[config.mk]
export PLATFORM = asap7
export DESIGN_NAME = farm_imem_loader
export DESIGN_NICKNAME = d
export VERILOG_FILES = /design/src/rtl/farm_pkg.sv /design/src/rtl/farm_word_packer.sv /design/src/rtl/farm_imem_loader.sv
export SDC_FILE = /design/constraint.sdc
export NUM_CORES = 1
export LEC_CHECK = 0
export ABC_CLOCK_PERIOD_IN_PS = 309
export BUFFER_PORTS_ARGS = -buffer_cell BUFx2_ASAP7_75t_R
export CORE_ASPECT_RATIO = 0.75
export CORE_UTILIZATION = 50
export CORNER = TC
export CTS_CLUSTER_SIZE = 30
export DETAILED_ROUTE_END_ITERATION = 6
export GPL_TIMING_DRIVEN = 0
export PLACE_DENSITY = 0.83
export SLEW_MARGIN = 20
export SYNTH_ARGS = -nofsm -noshare
export SYNTH_HDL_FRONTEND = slang
export SYNTH_SLANG_ARGS = --single-unit
[constraint.sdc]
# times in ps, capacitances in fF
create_clock -name clk -period 309 [get_ports clk]
set_input_delay 15.45 -clock clk [delete_from_list [all_inputs] [get_ports clk]]
set_output_delay 15.45 -clock clk [all_outputs]
set_load 1 [all_outputs]
[src/rtl/farm_pkg.sv]
// Shared types and constants for the farm program loader.
package farm_pkg;

  typedef enum logic [2:0] {
    LD_IDLE,
    LD_HDR_LO,
    LD_HDR_HI,
    LD_DATA,
    LD_WRITE,
    LD_DONE,
    LD_ERR
  } loader_state_t;

  localparam int LD_BYTES_PER_WORD = 4;

endpackage

[src/rtl/farm_word_packer.sv]
// Collects bytes little-endian into a 32-bit word.
// The word output already merges the byte on byte_in so the top can register it on the 4th accept.
module farm_word_packer
  import farm_pkg::*;
(
  input  logic        clk,
  input  logic        rst_n,
  input  logic        clear,
  input  logic        load_en,
  input  logic [7:0]  byte_in,
  output logic [31:0] word,
  output logic        full
);

  logic [1:0]  lane;
  logic [31:0] data;

  assign full = (lane == 2'(LD_BYTES_PER_WORD - 1));

  always_comb begin
    word = data;
    word[8*lane +: 8] = byte_in;
  end

  always_ff @(posedge clk) begin
    if (!rst_n || clear) begin
      lane <= '0;
      data <= '0;
    end else if (load_en) begin
      data[8*lane +: 8] <= byte_in;
      lane <= lane + 2'd1;
    end
  end

endmodule

[src/rtl/farm_imem_loader.sv]
// Length-prefixed byte-stream loader writing 32-bit words into instruction memory.
// Holds the core in reset until a complete load has been written.
module farm_imem_loader
  import farm_pkg::*;
#(
  parameter int ADDR_W = 8,
  parameter int DEPTH  = 256,
  parameter int BASE   = 0
) (
  input  logic              clk,
  input  logic              rst_n,
  input  logic              start,
  input  logic [7:0]        byte_in,
  input  logic              byte_valid,
  output logic              byte_ready,
  output logic              mem_we,
  output logic [ADDR_W-1:0] mem_addr,
  output logic [31:0]       mem_wdata,
  output logic              core_rst_n,
  output logic              done,
  output logic              err
);

  loader_state_t state, next;
  logic [7:0]    cnt_lo;
  logic [15:0]   cnt;
  logic [15:0]   hdr_cnt;
  logic [ADDR_W:0] word_idx;
  logic          accept;
  logic          pk_clear;
  logic          pk_load;
  logic          pk_full;
  logic [31:0]   pk_word;

  assign accept   = byte_valid && byte_ready;
  assign hdr_cnt  = {byte_in, cnt_lo};
  assign pk_clear = (state == LD_HDR_HI) && accept;
  assign pk_load  = (state == LD_DATA) && accept;

  farm_word_packer u_packer (
    .clk     (clk),
    .rst_n   (rst_n),
    .clear   (pk_clear),
    .load_en (pk_load),
    .byte_in (byte_in),
    .word    (pk_word),
    .full    (pk_full)
  );

  always_ff @(posedge clk) begin
    if (!rst_n) state <= LD_IDLE;
    else        state <= next;
  end

  always_comb begin
    next = state;
    unique case (state)
      LD_IDLE:   if (start) next = LD_HDR_LO;
      LD_HDR_LO: if (accept) next = LD_HDR_HI;
      LD_HDR_HI: begin
        if (accept) begin
          if (hdr_cnt == 16'd0)                    next = LD_DONE;
          else if ({1'b0, hdr_cnt} > 17'(DEPTH))   next = LD_ERR;
          else                                     next = LD_DATA;
        end
      end
      LD_DATA:   if (accept && pk_full) next = LD_WRITE;
      LD_WRITE:  next = (17'(word_idx) + 17'd1 == {1'b0, cnt}) ? LD_DONE : LD_DATA;
      LD_DONE,
      LD_ERR:    if (start) next = LD_HDR_LO;
      default:   next = LD_IDLE;
    endcase
  end

  // Handshake, strobe and write bus are registered off the next state so they
  // line up exactly with the state they belong to.
  always_ff @(posedge clk) begin
    if (!rst_n) begin
      byte_ready <= 1'b0;
      mem_we     <= 1'b0;
      mem_addr   <= '0;
      mem_wdata  <= '0;
      cnt_lo     <= '0;
      cnt        <= '0;
      word_idx   <= '0;
    end else begin
      byte_ready <= (next == LD_HDR_LO) || (next == LD_HDR_HI) || (next == LD_DATA);
      mem_we     <= (next == LD_WRITE);
      if (state == LD_HDR_LO && accept) cnt_lo <= byte_in;
      if (pk_clear) begin
        cnt      <= hdr_cnt;
        word_idx <= '0;
      end
      if (pk_load && pk_full) begin
        mem_addr  <= ADDR_W'(word_idx + (ADDR_W+1)'(BASE));
        mem_wdata <= pk_word;
      end
      if (state == LD_WRITE) word_idx <= word_idx + 1'b1;
    end
  end

  assign done       = (state == LD_DONE);
  assign err        = (state == LD_ERR);
  assign core_rst_n = (state == LD_DONE);

endmodule

==> impl_summary.log, run 1 <==
INFO  metric rsz0062_at_grt = true
INFO  metric ys_ff_latch = 104
INFO  metric postRouteAntennaNets = 0
INFO  metric power.density = 8952 mW/mm2
INFO  metric worst_setup_start_kind = flip-flop
INFO  metric endpoint_class_of_the_critical_path = flip-flop
INFO  metric synth_xor_area_frac = 0.03615
INFO  metric synth-warning-count = 1
INFO  metric final_estimated_routing_congestion_in_global_placement = 0.5846
INFO  metric syn_inst = 509
INFO  metric avgViaCountPerCell = 7.288
INFO  metric max-vdd-ir-drop = 3451 uV
INFO  metric finish.instance_area = 77.67 um2
INFO  metric outcome = finished, violations left
INFO  metric design.portCount = 57
INFO  metric effective_utilization_at_floorplan = 0.5064
INFO  metric critPathArrivalTime = 364 ps
INFO  metric syn2layout_area_growth = 14.63%
INFO  metric post-synth-top-area-cell = DFFHQNx1
INFO  metric place.detailed.hpwl = 997.3 um
INFO  metric cell_rows = 37
INFO  metric async_reset_ff_frac = 0
INFO  metric detailroute.wirelength.m3 = 636 um
INFO  metric largest_family_of_logic_cells_by_synthesized_area = simple AND/OR/NAND/NOR gates
INFO  metric critical_path.max_fanout = 10
INFO  metric critPathLaunch = word_idx[0]
INFO  metric totalWireLength = 1371 um
INFO  metric synth_fa_ha_area_frac = 0.001937
INFO  metric violated_checks = setup timing
INFO  metric die_w = 15.44 um
INFO  metric initialDrtViolationCount = 161
INFO  metric leftover_overflow_at_the_end_of_global_routing = 0
INFO  metric design.die.area = 186.5 um2
INFO  metric placement.cell_area = 73.92 um2
INFO  metric die_height = 12.08 um
INFO  metric cts_made_buffers = 9
INFO  metric synth.cell_area = 67.75 um2
INFO  metric r2r-end = byte_ready
INFO  metric drv.max_cap_violation_count = 0
INFO  metric fin_crit = 309.7 ps
INFO  metric clock_skew = 5.213 ps
INFO  metric synth-compound-area-share = 0.2038
INFO  metric max_clock_freq = 3229 MHz
INFO  metric via_count_of_the_first_global_routing_pass = 4394
INFO  metric synthTopCellsByArea = DFFHQNx1 (45%), OA211x2 (15%), NAND2x1 (10%)
INFO  metric worst_tran_pin_value = 84.33 ps
INFO  metric synth-main-ff-cell = DFFHQNx1
INFO  metric leakagePower = 82.29 nW
INFO  metric dr_total_vias = 4890
INFO  metric timing.max_slew.rel_slack = 0.7365
INFO  metric clk_transition_reported_paths = 30 ps
INFO  metric timing.rr.start = word_idx[0]
INFO  metric grt_first_pass_wirelength = 2148 um
INFO  metric drt_drc_violations_left = 0
INFO  metric regToRegSetupSlack = -0.7 ps
INFO  metric timing_hold_violations_final = 0
INFO  metric final-setup-viol-count = 1
INFO  metric cts-htree-levels = 3
INFO  metric wire_length_the_detailed_router_placed_on_m2 = 523 um
INFO  metric synth_cell_type_count = 34
INFO  metric clockBufferDepth = 2
INFO  metric routed.top_layer = M5
INFO  metric finalCoreUtilization = 0.5805
INFO  metric post_route_cells_drive_above_1_share = 0.4489
INFO  metric num-nets-final = 604
INFO  metric reg2reg_depth = 7
INFO  metric layout_worst_path_cycle_share = 1.002
INFO  metric data_required_time_at_the_worst_endpoint = 363 ps
INFO  metric setup_total_negative_slack = -0.7160 ps
INFO  metric cts_tree = done
INFO  metric totalPowerFinal = 0.0006953 W
INFO  metric critical_path.endpoint = byte_ready
INFO  metric post_synth_and_or_nand_nor_area_fraction = 0.2161
INFO  metric final_max_slew_viol_count = 0
INFO  metric syn_area_per_cell = 0.1331 um2
INFO  metric grt_max_degree = 17
INFO  metric synth_fp_nets = 521
INFO  metric worst_slack = -0.7160 ps
INFO  metric diodes = 0
INFO  metric synth_most_common_cell = DFFHQNx1
INFO  metric grt_usage = 0.08932
INFO  metric synth_commonest_cells = DFFHQNx1 (104), OA211x2 (90), NAND2x1 (78)
INFO  metric detail_route.first_pass.iterations = 3
INFO  metric wl_m4 = 167 um
INFO  metric synth_sequential_area_ratio = 0.4476
INFO  metric cts_num_sinks = 104
INFO  metric cts_root_buffer = BUFx4
INFO  metric wire_per_inst = 2.043 um
INFO  metric core-area = 133.8 um2
INFO  metric min-delay-path-class = in -> reg
INFO  metric crit_type = reg -> reg
INFO  metric port_buffers = 55
INFO  metric yosysTopAreaCellShare = 0.4476
INFO  metric pre_cts_ws = -20.59 ps
INFO  metric insertion_delay = 68 ps
-- cell type report --
type | count | area (um2)
well taps | 74 | 2.158
multi-input cells | 296 | 31.08
flip-flops and latches | 104 | 30.34
clock buffers | 13 | 1.837
clock inverters | 3 | 0.2187
repair buffers | 75 | 5.672
inverters | 65 | 2.872
fillers | 651 | 56.12
plain buffers | 41 | 3.485
-- report_power, final --
part	switching (W)	leakage (nW)	internal (W)	total (W)
Clock	0.000131	2.70	0.000119	0.000250
Combinational	0.0000231	56.8	0.0000196	0.0000428
Sequential	0.00000278	22.8	0.000400	0.000403
Total	0.000157	82.3	0.000538	0.000695
-- layer usage --
metal | global-route usage | up-vias
M1 | - | 1884
M2 | 0.2085 | 2622
M3 | 0.1683 | 338
M4 | 0.03454 | 46
M5 | 0.02794 | 0
M6 | 0 | 0
M7 | 0 | -
-- registers in the layout, indices dropped and copies added (netlist names) --
| signal | count |
|---|---|
| state | 3 |
| mem_wdata | 32 |
| u_packer.lane | 2 |
| cnt | 16 |
| cnt_lo | 8 |
| word_idx | 9 |
| mem_addr | 8 |
| mem_we | 1 |
| u_packer.data | 24 |
| byte_ready | 1 |
-- timing repair --
item | in CTS | in global routing
endpoints found under the setup margin | 60 | 48
setup buffers | 6 | 4
gates resized for setup | 2 | 4
hold buffers | 10 | 0
endpoints found under the hold margin | 39 | 0
pin swaps | 5 | 2
-- through the flow --
step,instances,hold slack (ps)
after floorplan,509,34.85
after global placement,638,64.21
after detailed placement,638,65.26
after CTS,670,5.107
after global routing,671,2.810
final,671,6.275
-- layout by cell type, fill, tap and decap left out, types with 9 or more instances in the layout --
cell type and count:
DFFHQNx1 103, OA21x2 9, OR3x1 26, BUFx2 97
AND3x1 13, BUFx3 13, OR2x2 10, NAND2x1 77
INVx1 64, OA211x2 90, BUFx4 9, XNOR2x2 10
-- worst max-delay path, cell delays in order, from the launching register on --
cell and delay, ps:
DFFHQNx1 57, BUFx6f 26, OR5x2 62, OR3x2 43, XNOR2x1 22, AND5x1 28
NAND3x1 23, OA211x2 34
-- kinds of logic after synthesis --
group | after synthesis
buffers and inverters | 109
xor gates and xnor gates | 15
and+or+nand+nor | 161
adders and majority gates | 1
DFF | 104
AOI/OAI and AO/OA | 119
-- worst min-delay path by stage --
| stage | from | endpoint | slack [ps] | cells after the start |
|---|---|---|---|---|
| 2_1_floorplan | byte_in[1] | u_packer.data[17] | 35 | 1 |
| 5_1_grt | byte_in[7] | u_packer.data[15] | 3 | 3 |
| 6_report | byte_in[7] | u_packer.data[15] | 6 | 3 |
| 3_5_place_dp | byte_in[2] | cnt[10] | 65 | 2 |
| 3_3_place_gp | byte_in[7] | u_packer.data[7] | 64 | 2 |
| 4_1_cts | byte_in[2] | u_packer.data[10] | 5 | 3 |
Note: power is estimated with default switching activity, not from simulation.
==> run 2, diff against run 1 <==
RECOVER_POWER = 50   (was default)
==> run 2 against run 1 <==
The flow still finishes with violations (setup timing). Global-route usage unchanged. Worst setup slack improved by 0.090 ps. Largest cell class unchanged. Cell count unchanged. Sequential share of layout area about the same. Critical path type unchanged. Critical endpoint unchanged.
==> impl_summary.log, run 2 (synthesized netlist as in run 1, its figures left out) <==
INFO  metric most-common-layout-cells = DFFHQNx1 (103), BUFx2 (97), OA211x2 (90)
INFO  metric detail_route.first_pass.iterations = 3 (unchanged)
INFO  metric core-area = 133.8 um2 (unchanged)
INFO  metric syn2layout_area_growth = 14.59% (about the same)
INFO  metric holdPathStages = 3 (unchanged)
INFO  metric wire_per_inst = 2.045 um (about the same)
INFO  metric avgViaCountPerCell = 7.282 (about the same)
INFO  metric die_height = 12.08 um (unchanged)
INFO  metric multi_input_area = 31.08 um2 (unchanged)
INFO  metric initialDrtViolationCount = 161 (unchanged)
INFO  metric fillers = 652 (+0.15%)
INFO  metric design.portCount = 57 (unchanged)
INFO  metric violated_checks = setup timing
INFO  metric timing_hold_violations_final = 0 (unchanged)
INFO  metric port_buffers = 55 (unchanged)
INFO  metric power.density = 8950 mW/mm2 (about the same)
INFO  metric placement.cell_area = 73.92 um2 (unchanged)
INFO  metric m2_usage = 0.2085 (unchanged)
INFO  metric final-setup-viol-count = 1 (unchanged)
INFO  metric reg2reg_depth = 7 (unchanged)
INFO  metric cts_root_buffer = BUFx4
INFO  metric dr_total_vias = 4886 (-0.082%)
INFO  metric layout_worst_path_cycle_share = 1.002 (about the same)
INFO  metric cell_rows = 37 (unchanged)
INFO  metric timing.max_slew.rel_slack = 0.7365 (unchanged)
INFO  metric clk_transition_reported_paths = 30 ps (about the same)
INFO  metric critical_path.max_fanout = 10 (unchanged)
INFO  metric post_route_cells_drive_above_1_share = 0.4472 (-0.001675)
INFO  metric worst_slack = -0.6262 ps (+0.08976 ps)
INFO  metric switchingPower = 0.0001566 W (-0.20%)
INFO  metric grt_first_pass_wirelength = 2148 um (unchanged)
INFO  metric seq_area = 30.34 um2 (unchanged)
INFO  metric power_frac_clock = 0.359 (about the same)
INFO  metric endpoint_class_of_the_critical_path = flip-flop
INFO  metric outcome = finished, violations left
INFO  metric grt_max_degree = 17 (unchanged)
INFO  metric drt_drc_violations_left = 0 (unchanged)
INFO  metric design.die.area = 186.5 um2 (unchanged)
INFO  metric diodes = 0 (unchanged)
INFO  metric biggestRegsByFlops = mem_wdata: 32 flops, u_packer.data: 24 flops, cnt: 16 flops
INFO  metric clock_skew = 5.213 ps (unchanged)
INFO  metric cts_tree = done
INFO  metric max_clock_freq = 3230 MHz (about the same)
INFO  metric num-nets-final = 604 (unchanged)
INFO  metric final_estimated_routing_congestion_in_global_placement = 0.5846 (unchanged)
INFO  metric drv.max_cap_violation_count = 0 (unchanged)
INFO  metric clockBufferDepth = 2 (unchanged)
INFO  metric power_frac_comb = 0.061 (about the same)
INFO  metric data_required_time_at_the_worst_endpoint = 363 ps (about the same)
INFO  metric setup_total_negative_slack = -0.6262 ps (+0.08976 ps)
INFO  metric min-delay-path-class = in -> reg
INFO  metric rsz0062_at_grt = true
INFO  metric worst_tran_pin_value = 84.33 ps (unchanged)
INFO  metric grt_busiest_layer = M2
INFO  metric crit_type = reg -> reg
INFO  metric timing.hold.worst_endpoint = u_packer.data[15]
INFO  metric totalWireLength = 1372 um (about the same)
INFO  metric placed_cells_incl_taps = 638 (unchanged)
INFO  metric grtUsagem4 = 0.03454 (unchanged)
INFO  metric largest_reg_flops = 32 (unchanged)
INFO  metric postRouteAntennaNets = 0 (unchanged)
INFO  metric fin_crit = 309.6 ps (-0.08976 ps)
INFO  metric leakagePower = 82.23 nW (about the same)
INFO  metric crit_path_cell_trace = BUFx6f -> OR5x2 -> OR3x2 -> XNOR2x1 -> AND5x1 -> NAND3x1 -> OA211x2
INFO  metric grt_usage = 0.08932 (unchanged)
INFO  metric worst_setup_start_kind = flip-flop
INFO  metric mostFrequentLayoutCell = DFFHQNx1
INFO  metric registers.top_by_ff_count = mem_wdata
INFO  metric final_cells = 671 (unchanged)
INFO  metric hold_start = byte_in[7]
INFO  metric internal_power = 0.0005383 W (about the same)
INFO  metric cts-htree-levels = 3 (unchanged)
INFO  metric cts_num_sinks = 104 (unchanged)
INFO  metric place.detailed.hpwl = 997.3 um (unchanged)
INFO  metric r2r-end = byte_ready
INFO  metric finish.instance_area = 77.64 um2 (about the same)
INFO  metric final_max_slew_viol_count = 0 (unchanged)
INFO  metric effective_utilization_at_floorplan = 0.5064 (unchanged)
INFO  metric insertion_delay = 68 ps (about the same)
INFO  metric max_stage_delay = 62 ps (about the same)
INFO  metric timing.rr.start = word_idx[0]
INFO  metric power_switching_share = 0.2253 (-0.0003082)
INFO  metric cts_made_buffers = 9 (unchanged)
INFO  metric grt_use_m3 = 0.1683 (unchanged)
INFO  metric seq_power_share = 0.579 (about the same)
INFO  metric leftover_overflow_at_the_end_of_global_routing = 0 (unchanged)
INFO  metric die_w = 15.44 um (unchanged)
INFO  metric critical-path-slowest-cell = OR5x2
INFO  metric max-vdd-ir-drop = 3447 uV (-0.11%)
INFO  metric critPathArrivalTime = 364 ps (about the same)
INFO  metric finalCoreUtilization = 0.5803 (about the same)
INFO  metric via_count_of_the_first_global_routing_pass = 4394 (unchanged)
INFO  metric regToRegSetupSlack = -0.6 ps (about the same)
[run 2: cell count changes in the layout (fill, tap and decap cells not counted)]
cell	previous run	this run
INVx1	64	65
INVx3	4	3
[run 2: metrics by stage]
step | power [W] | setup slack [ps] | hold slack (ps)
3_5_place_dp | 0.0004572 | -20.59 | 65.26
6_report | 0.0006949 | -0.6262 | 6.275
5_1_grt | 0.0007105 | -8.339 | 2.810
3_3_place_gp | 0.0004564 | -16.61 | 64.21
2_1_floorplan | 0.0004464 | 6.044 | 34.85
4_1_cts | 0.0006945 | 0.7969 | 5.107
[run 2: repair_timing]
action,in CTS,in global routing
pin swaps,5,2
hold endpoints to repair,39,0
gates resized for setup,2,4
hold buffers,10,0
setup buffers,6,4
endpoints found under the setup margin,60,48
[run 2: power by group through the flow]
| stage | logic, W | registers, W | clock network (W) |
|---|---|---|---|
| 5_1_grt | 0.0000443 | 0.000402 | 0.000264 |
| 6_report | 0.0000427 | 0.000402 | 0.000250 |
| 3_5_place_dp | 0.0000368 | 0.000420 | 0 |
| 3_3_place_gp | 0.0000362 | 0.000420 | 0 |
| 4_1_cts | 0.0000399 | 0.000403 | 0.000252 |
| 2_1_floorplan | 0.0000265 | 0.000420 | 0 |
[run 2: worst max-delay path, delay by kind of cell (launching register included)]
family                    cells  cell delay [ps]
buffers and inverters         1               26
DFF                           1               57
AOI/OAI and AO/OA             1               34
xor gates and xnor gates      1               22
and+or+nand+nor               4              155
[run 2: worst max-delay path by stage]
| stage | start | end |
|---|---|---|
| final | word_idx[0] | byte_ready |
| after global placement | state[2] | u_packer.data[23] |
| after CTS | word_idx[0] | byte_ready |
| after floorplan | state[2] | u_packer.data[22] |
| after global routing | word_idx[0] | byte_ready |
| after detailed placement | state[2] | u_packer.data[23] |
[run 2: cell type report]
cell class,instances,share of cell area
multi-input cells,296,0.4004
plain buffers,41,0.04488
well taps,74,0.02779
clock inverters,3,0.002817
clock buffers,13,0.02366
repair buffers,75,0.07305
flip-flops and latches,104,0.3908
inverters,65,0.03662
[run 2: routing by layer]
layer	part of all wire	wire length [um]
M2	0.38	523
M4	0.12	167
M7	0	0
M3	0.46	636
M5	0.032	44
M6	0	0
==> run 3, diff against run 2 <==
PLACE_DENSITY = 0.77   (was 0.83)
==> run 3 against run 2 <==
The run now ends clean. Total power shrank 1.2%. Die area is the same. Worst setup slack gained 2.7 ps. Fmax grew 0.87%. Wire length shrank 2.8%. Flip-flop and latch count is the same. Sequential share of layout area shrank 0.17 points. Cell count grew 0.75%. Critical endpoint unchanged.
==> impl_summary.log, run 3 (synthesized netlist as in run 1, its figures left out) <==
INFO  metric leftover_overflow_at_the_end_of_global_routing = 0 (unchanged)
INFO  metric timing.max_slew.rel_slack = 0.7565 (+0.02000)
INFO  metric rsz0062_at_grt = true
INFO  metric diodes = 0 (unchanged)
INFO  metric grt_max_degree = 17 (unchanged)
INFO  metric detail_route.first_pass.iterations = 4 (+1)
INFO  metric design.portCount = 57 (unchanged)
INFO  metric biggestRegsByFlops = mem_wdata: 32 flops, u_packer.data: 24 flops, cnt: 16 flops
INFO  metric die_w = 15.44 um (unchanged)
INFO  metric cts-htree-levels = 3 (unchanged)
INFO  metric multi_input_area = 31.16 um2 (+0.23%)
INFO  metric data_required_time_at_the_worst_endpoint = 368 ps (+5 ps)
INFO  metric grt_first_pass_wirelength = 2114 um (-1.6%)
INFO  metric postRouteAntennaNets = 0 (unchanged)
INFO  metric cell_rows = 37 (unchanged)
INFO  metric effective_utilization_at_floorplan = 0.5064 (unchanged)
INFO  metric power.density = 8797 mW/mm2 (-1.7%)
INFO  metric largest_reg_flops = 32 (unchanged)
INFO  metric design.die.area = 186.5 um2 (unchanged)
INFO  metric fin_crit = 307.0 ps (-2.663 ps)
INFO  metric drt_drc_violations_left = 0 (unchanged)
INFO  metric finish.instance_area = 78.05 um2 (+0.53%)
INFO  metric final_max_slew_viol_count = 0 (unchanged)
INFO  metric avgViaCountPerCell = 7.149 (-1.8%)
INFO  metric outcome = completed
INFO  metric layout_worst_path_cycle_share = 0.9934 (-0.008618)
INFO  metric max_clock_freq = 3258 MHz (+0.87%)
INFO  metric cts_num_sinks = 104 (unchanged)
INFO  metric totalPowerFinal = 0.0006866 W (-1.2%)
INFO  metric die_height = 12.08 um (unchanged)
INFO  metric port_buffers = 55 (unchanged)
INFO  metric final_estimated_routing_congestion_in_global_placement = 0.5606 (-4.1%)
INFO  metric clock_skew = 4.262 ps (-0.9508 ps)
INFO  metric initialDrtViolationCount = 124 (-23%)
INFO  metric cts_made_buffers = 9 (unchanged)
INFO  metric critPathArrivalTime = 366 ps (+2 ps)
INFO  metric leakagePower = 83.16 nW (+1.1%)
INFO  metric dr_total_vias = 4833 (-1.1%)
INFO  metric clockBufferDepth = 2 (unchanged)
INFO  metric most-common-layout-cells = DFFHQNx1 (101), BUFx2 (98), OA211x2 (90)
INFO  metric registers.top_by_ff_count = mem_wdata
INFO  metric min-delay-path-class = in -> reg
INFO  metric timing_hold_violations_final = 0 (unchanged)
INFO  metric core-area = 133.8 um2 (unchanged)
INFO  metric via_count_of_the_first_global_routing_pass = 4351 (-0.98%)
INFO  metric wire_per_inst = 1.973 um (-3.5%)
INFO  metric seq_area = 30.37 um2 (about the same)
INFO  metric drv.max_cap_violation_count = 0 (unchanged)
INFO  metric worst_tran_pin_value = 77.93 ps (-6.400 ps)
INFO  metric max-vdd-ir-drop = 4352 uV (+26%)
INFO  metric worst_setup_start_kind = flip-flop
INFO  metric grt_usage = 0.08829 (-0.001027)
INFO  metric placement.cell_area = 73.92 um2 (unchanged)
INFO  metric post_route_cells_drive_above_1_share = 0.4568 (+0.009574)
INFO  metric cts_tree = done
INFO  metric critical_path.max_fanout = 6 (-4)
INFO  metric final-setup-viol-count = 0 (-1)
INFO  metric mostFrequentLayoutCell = DFFHQNx1
INFO  metric syn2layout_area_growth = 15.19%
INFO  metric clk_transition_reported_paths = 30 ps (about the same)
INFO  metric endpoint_class_of_the_critical_path = flip-flop
INFO  metric crit_type = reg -> reg
INFO  metric place.detailed.hpwl = 974.1 um (-2.3%)
INFO  metric num-nets-final = 609 (+0.83%)
INFO  metric totalWireLength = 1334 um (-2.8%)
INFO  metric fillers = 684 (+4.9%)
INFO  metric setup_total_negative_slack = 0 ps (+0.6262 ps)
INFO  metric cts_root_buffer = BUFx4
INFO  metric insertion_delay = 67 ps (about the same)
==> run 3: area by class of cell <==
type / instances / share of cell area
Multi-Input combinational cell: 296 / 0.3992
Sequential cell: 104 / 0.3891
Timing Repair Buffer: 80 / 0.07753
Buffer: 41 / 0.04465
Inverter: 65 / 0.03680
Tap cell: 74 / 0.02765
Clock buffer: 13 / 0.02186
Clock inverter: 3 / 0.003176
==> run 3: path summary, 6_finish.rpt <==
check	to	cells after the start	start	slack (ps)
min reg2reg	u_packer.lane[0]	2	u_packer.lane[0]	72
max	byte_ready	6	word_idx[2]	2
min	cnt[15]	3	byte_in[7]	5
max reg2reg	byte_ready	6	word_idx[2]	2
==> run 3: critical path, stage by stage, from the launching register on <==
cell and delay [ps]:
DFFHQNx2 76, OR5x2 70, OR2x2 34, XNOR2x2 31
AOI211x1 28, NAND3x2 26, OA211x2 31
==> run 3: what timing repair did <==
item / 4_1_cts / 5_1_grt
gates resized for setup: 3 / 5
endpoints found under the hold margin: 39 / 0
hold buffers: 10 / 0
endpoints found under the setup margin: 56 / 49
pin swaps: 6 / 1
setup buffers: 6 / 9
==> run 3: stage by stage <==
stage	hold WS [ps]	setup WS, ps	utilization	std cells
after floorplan	34.85	6.044	-	509
after global placement	64.94	-13.90	0.5525	638
after detailed placement	64.98	-17.56	0.5525	638
after CTS	4.954	0.02257	0.5778	670
after global routing	1.876	-5.343	0.5834	676
final	5.347	2.037	0.5834	676
==> run 3: routing by layer <==
layer / routed length, um / share of wire / track usage
M7: 0 / 0 / 0
M3: 598 / 0.45 / 0.1595
M5: 38 / 0.028 / 0.02794
M4: 134 / 0.10 / 0.02809
M2: 562 / 0.42 / 0.2191
M6: 0 / 0 / 0
==> run 3: power breakdown <==
part	switching (W)	internal, W	leakage [nW]
combinational	0.0000228	0.0000194	57.7
clock	0.000132	0.000109	2.52
sequential	0.00000261	0.000400	22.9
total	0.000158	0.000529	83.2
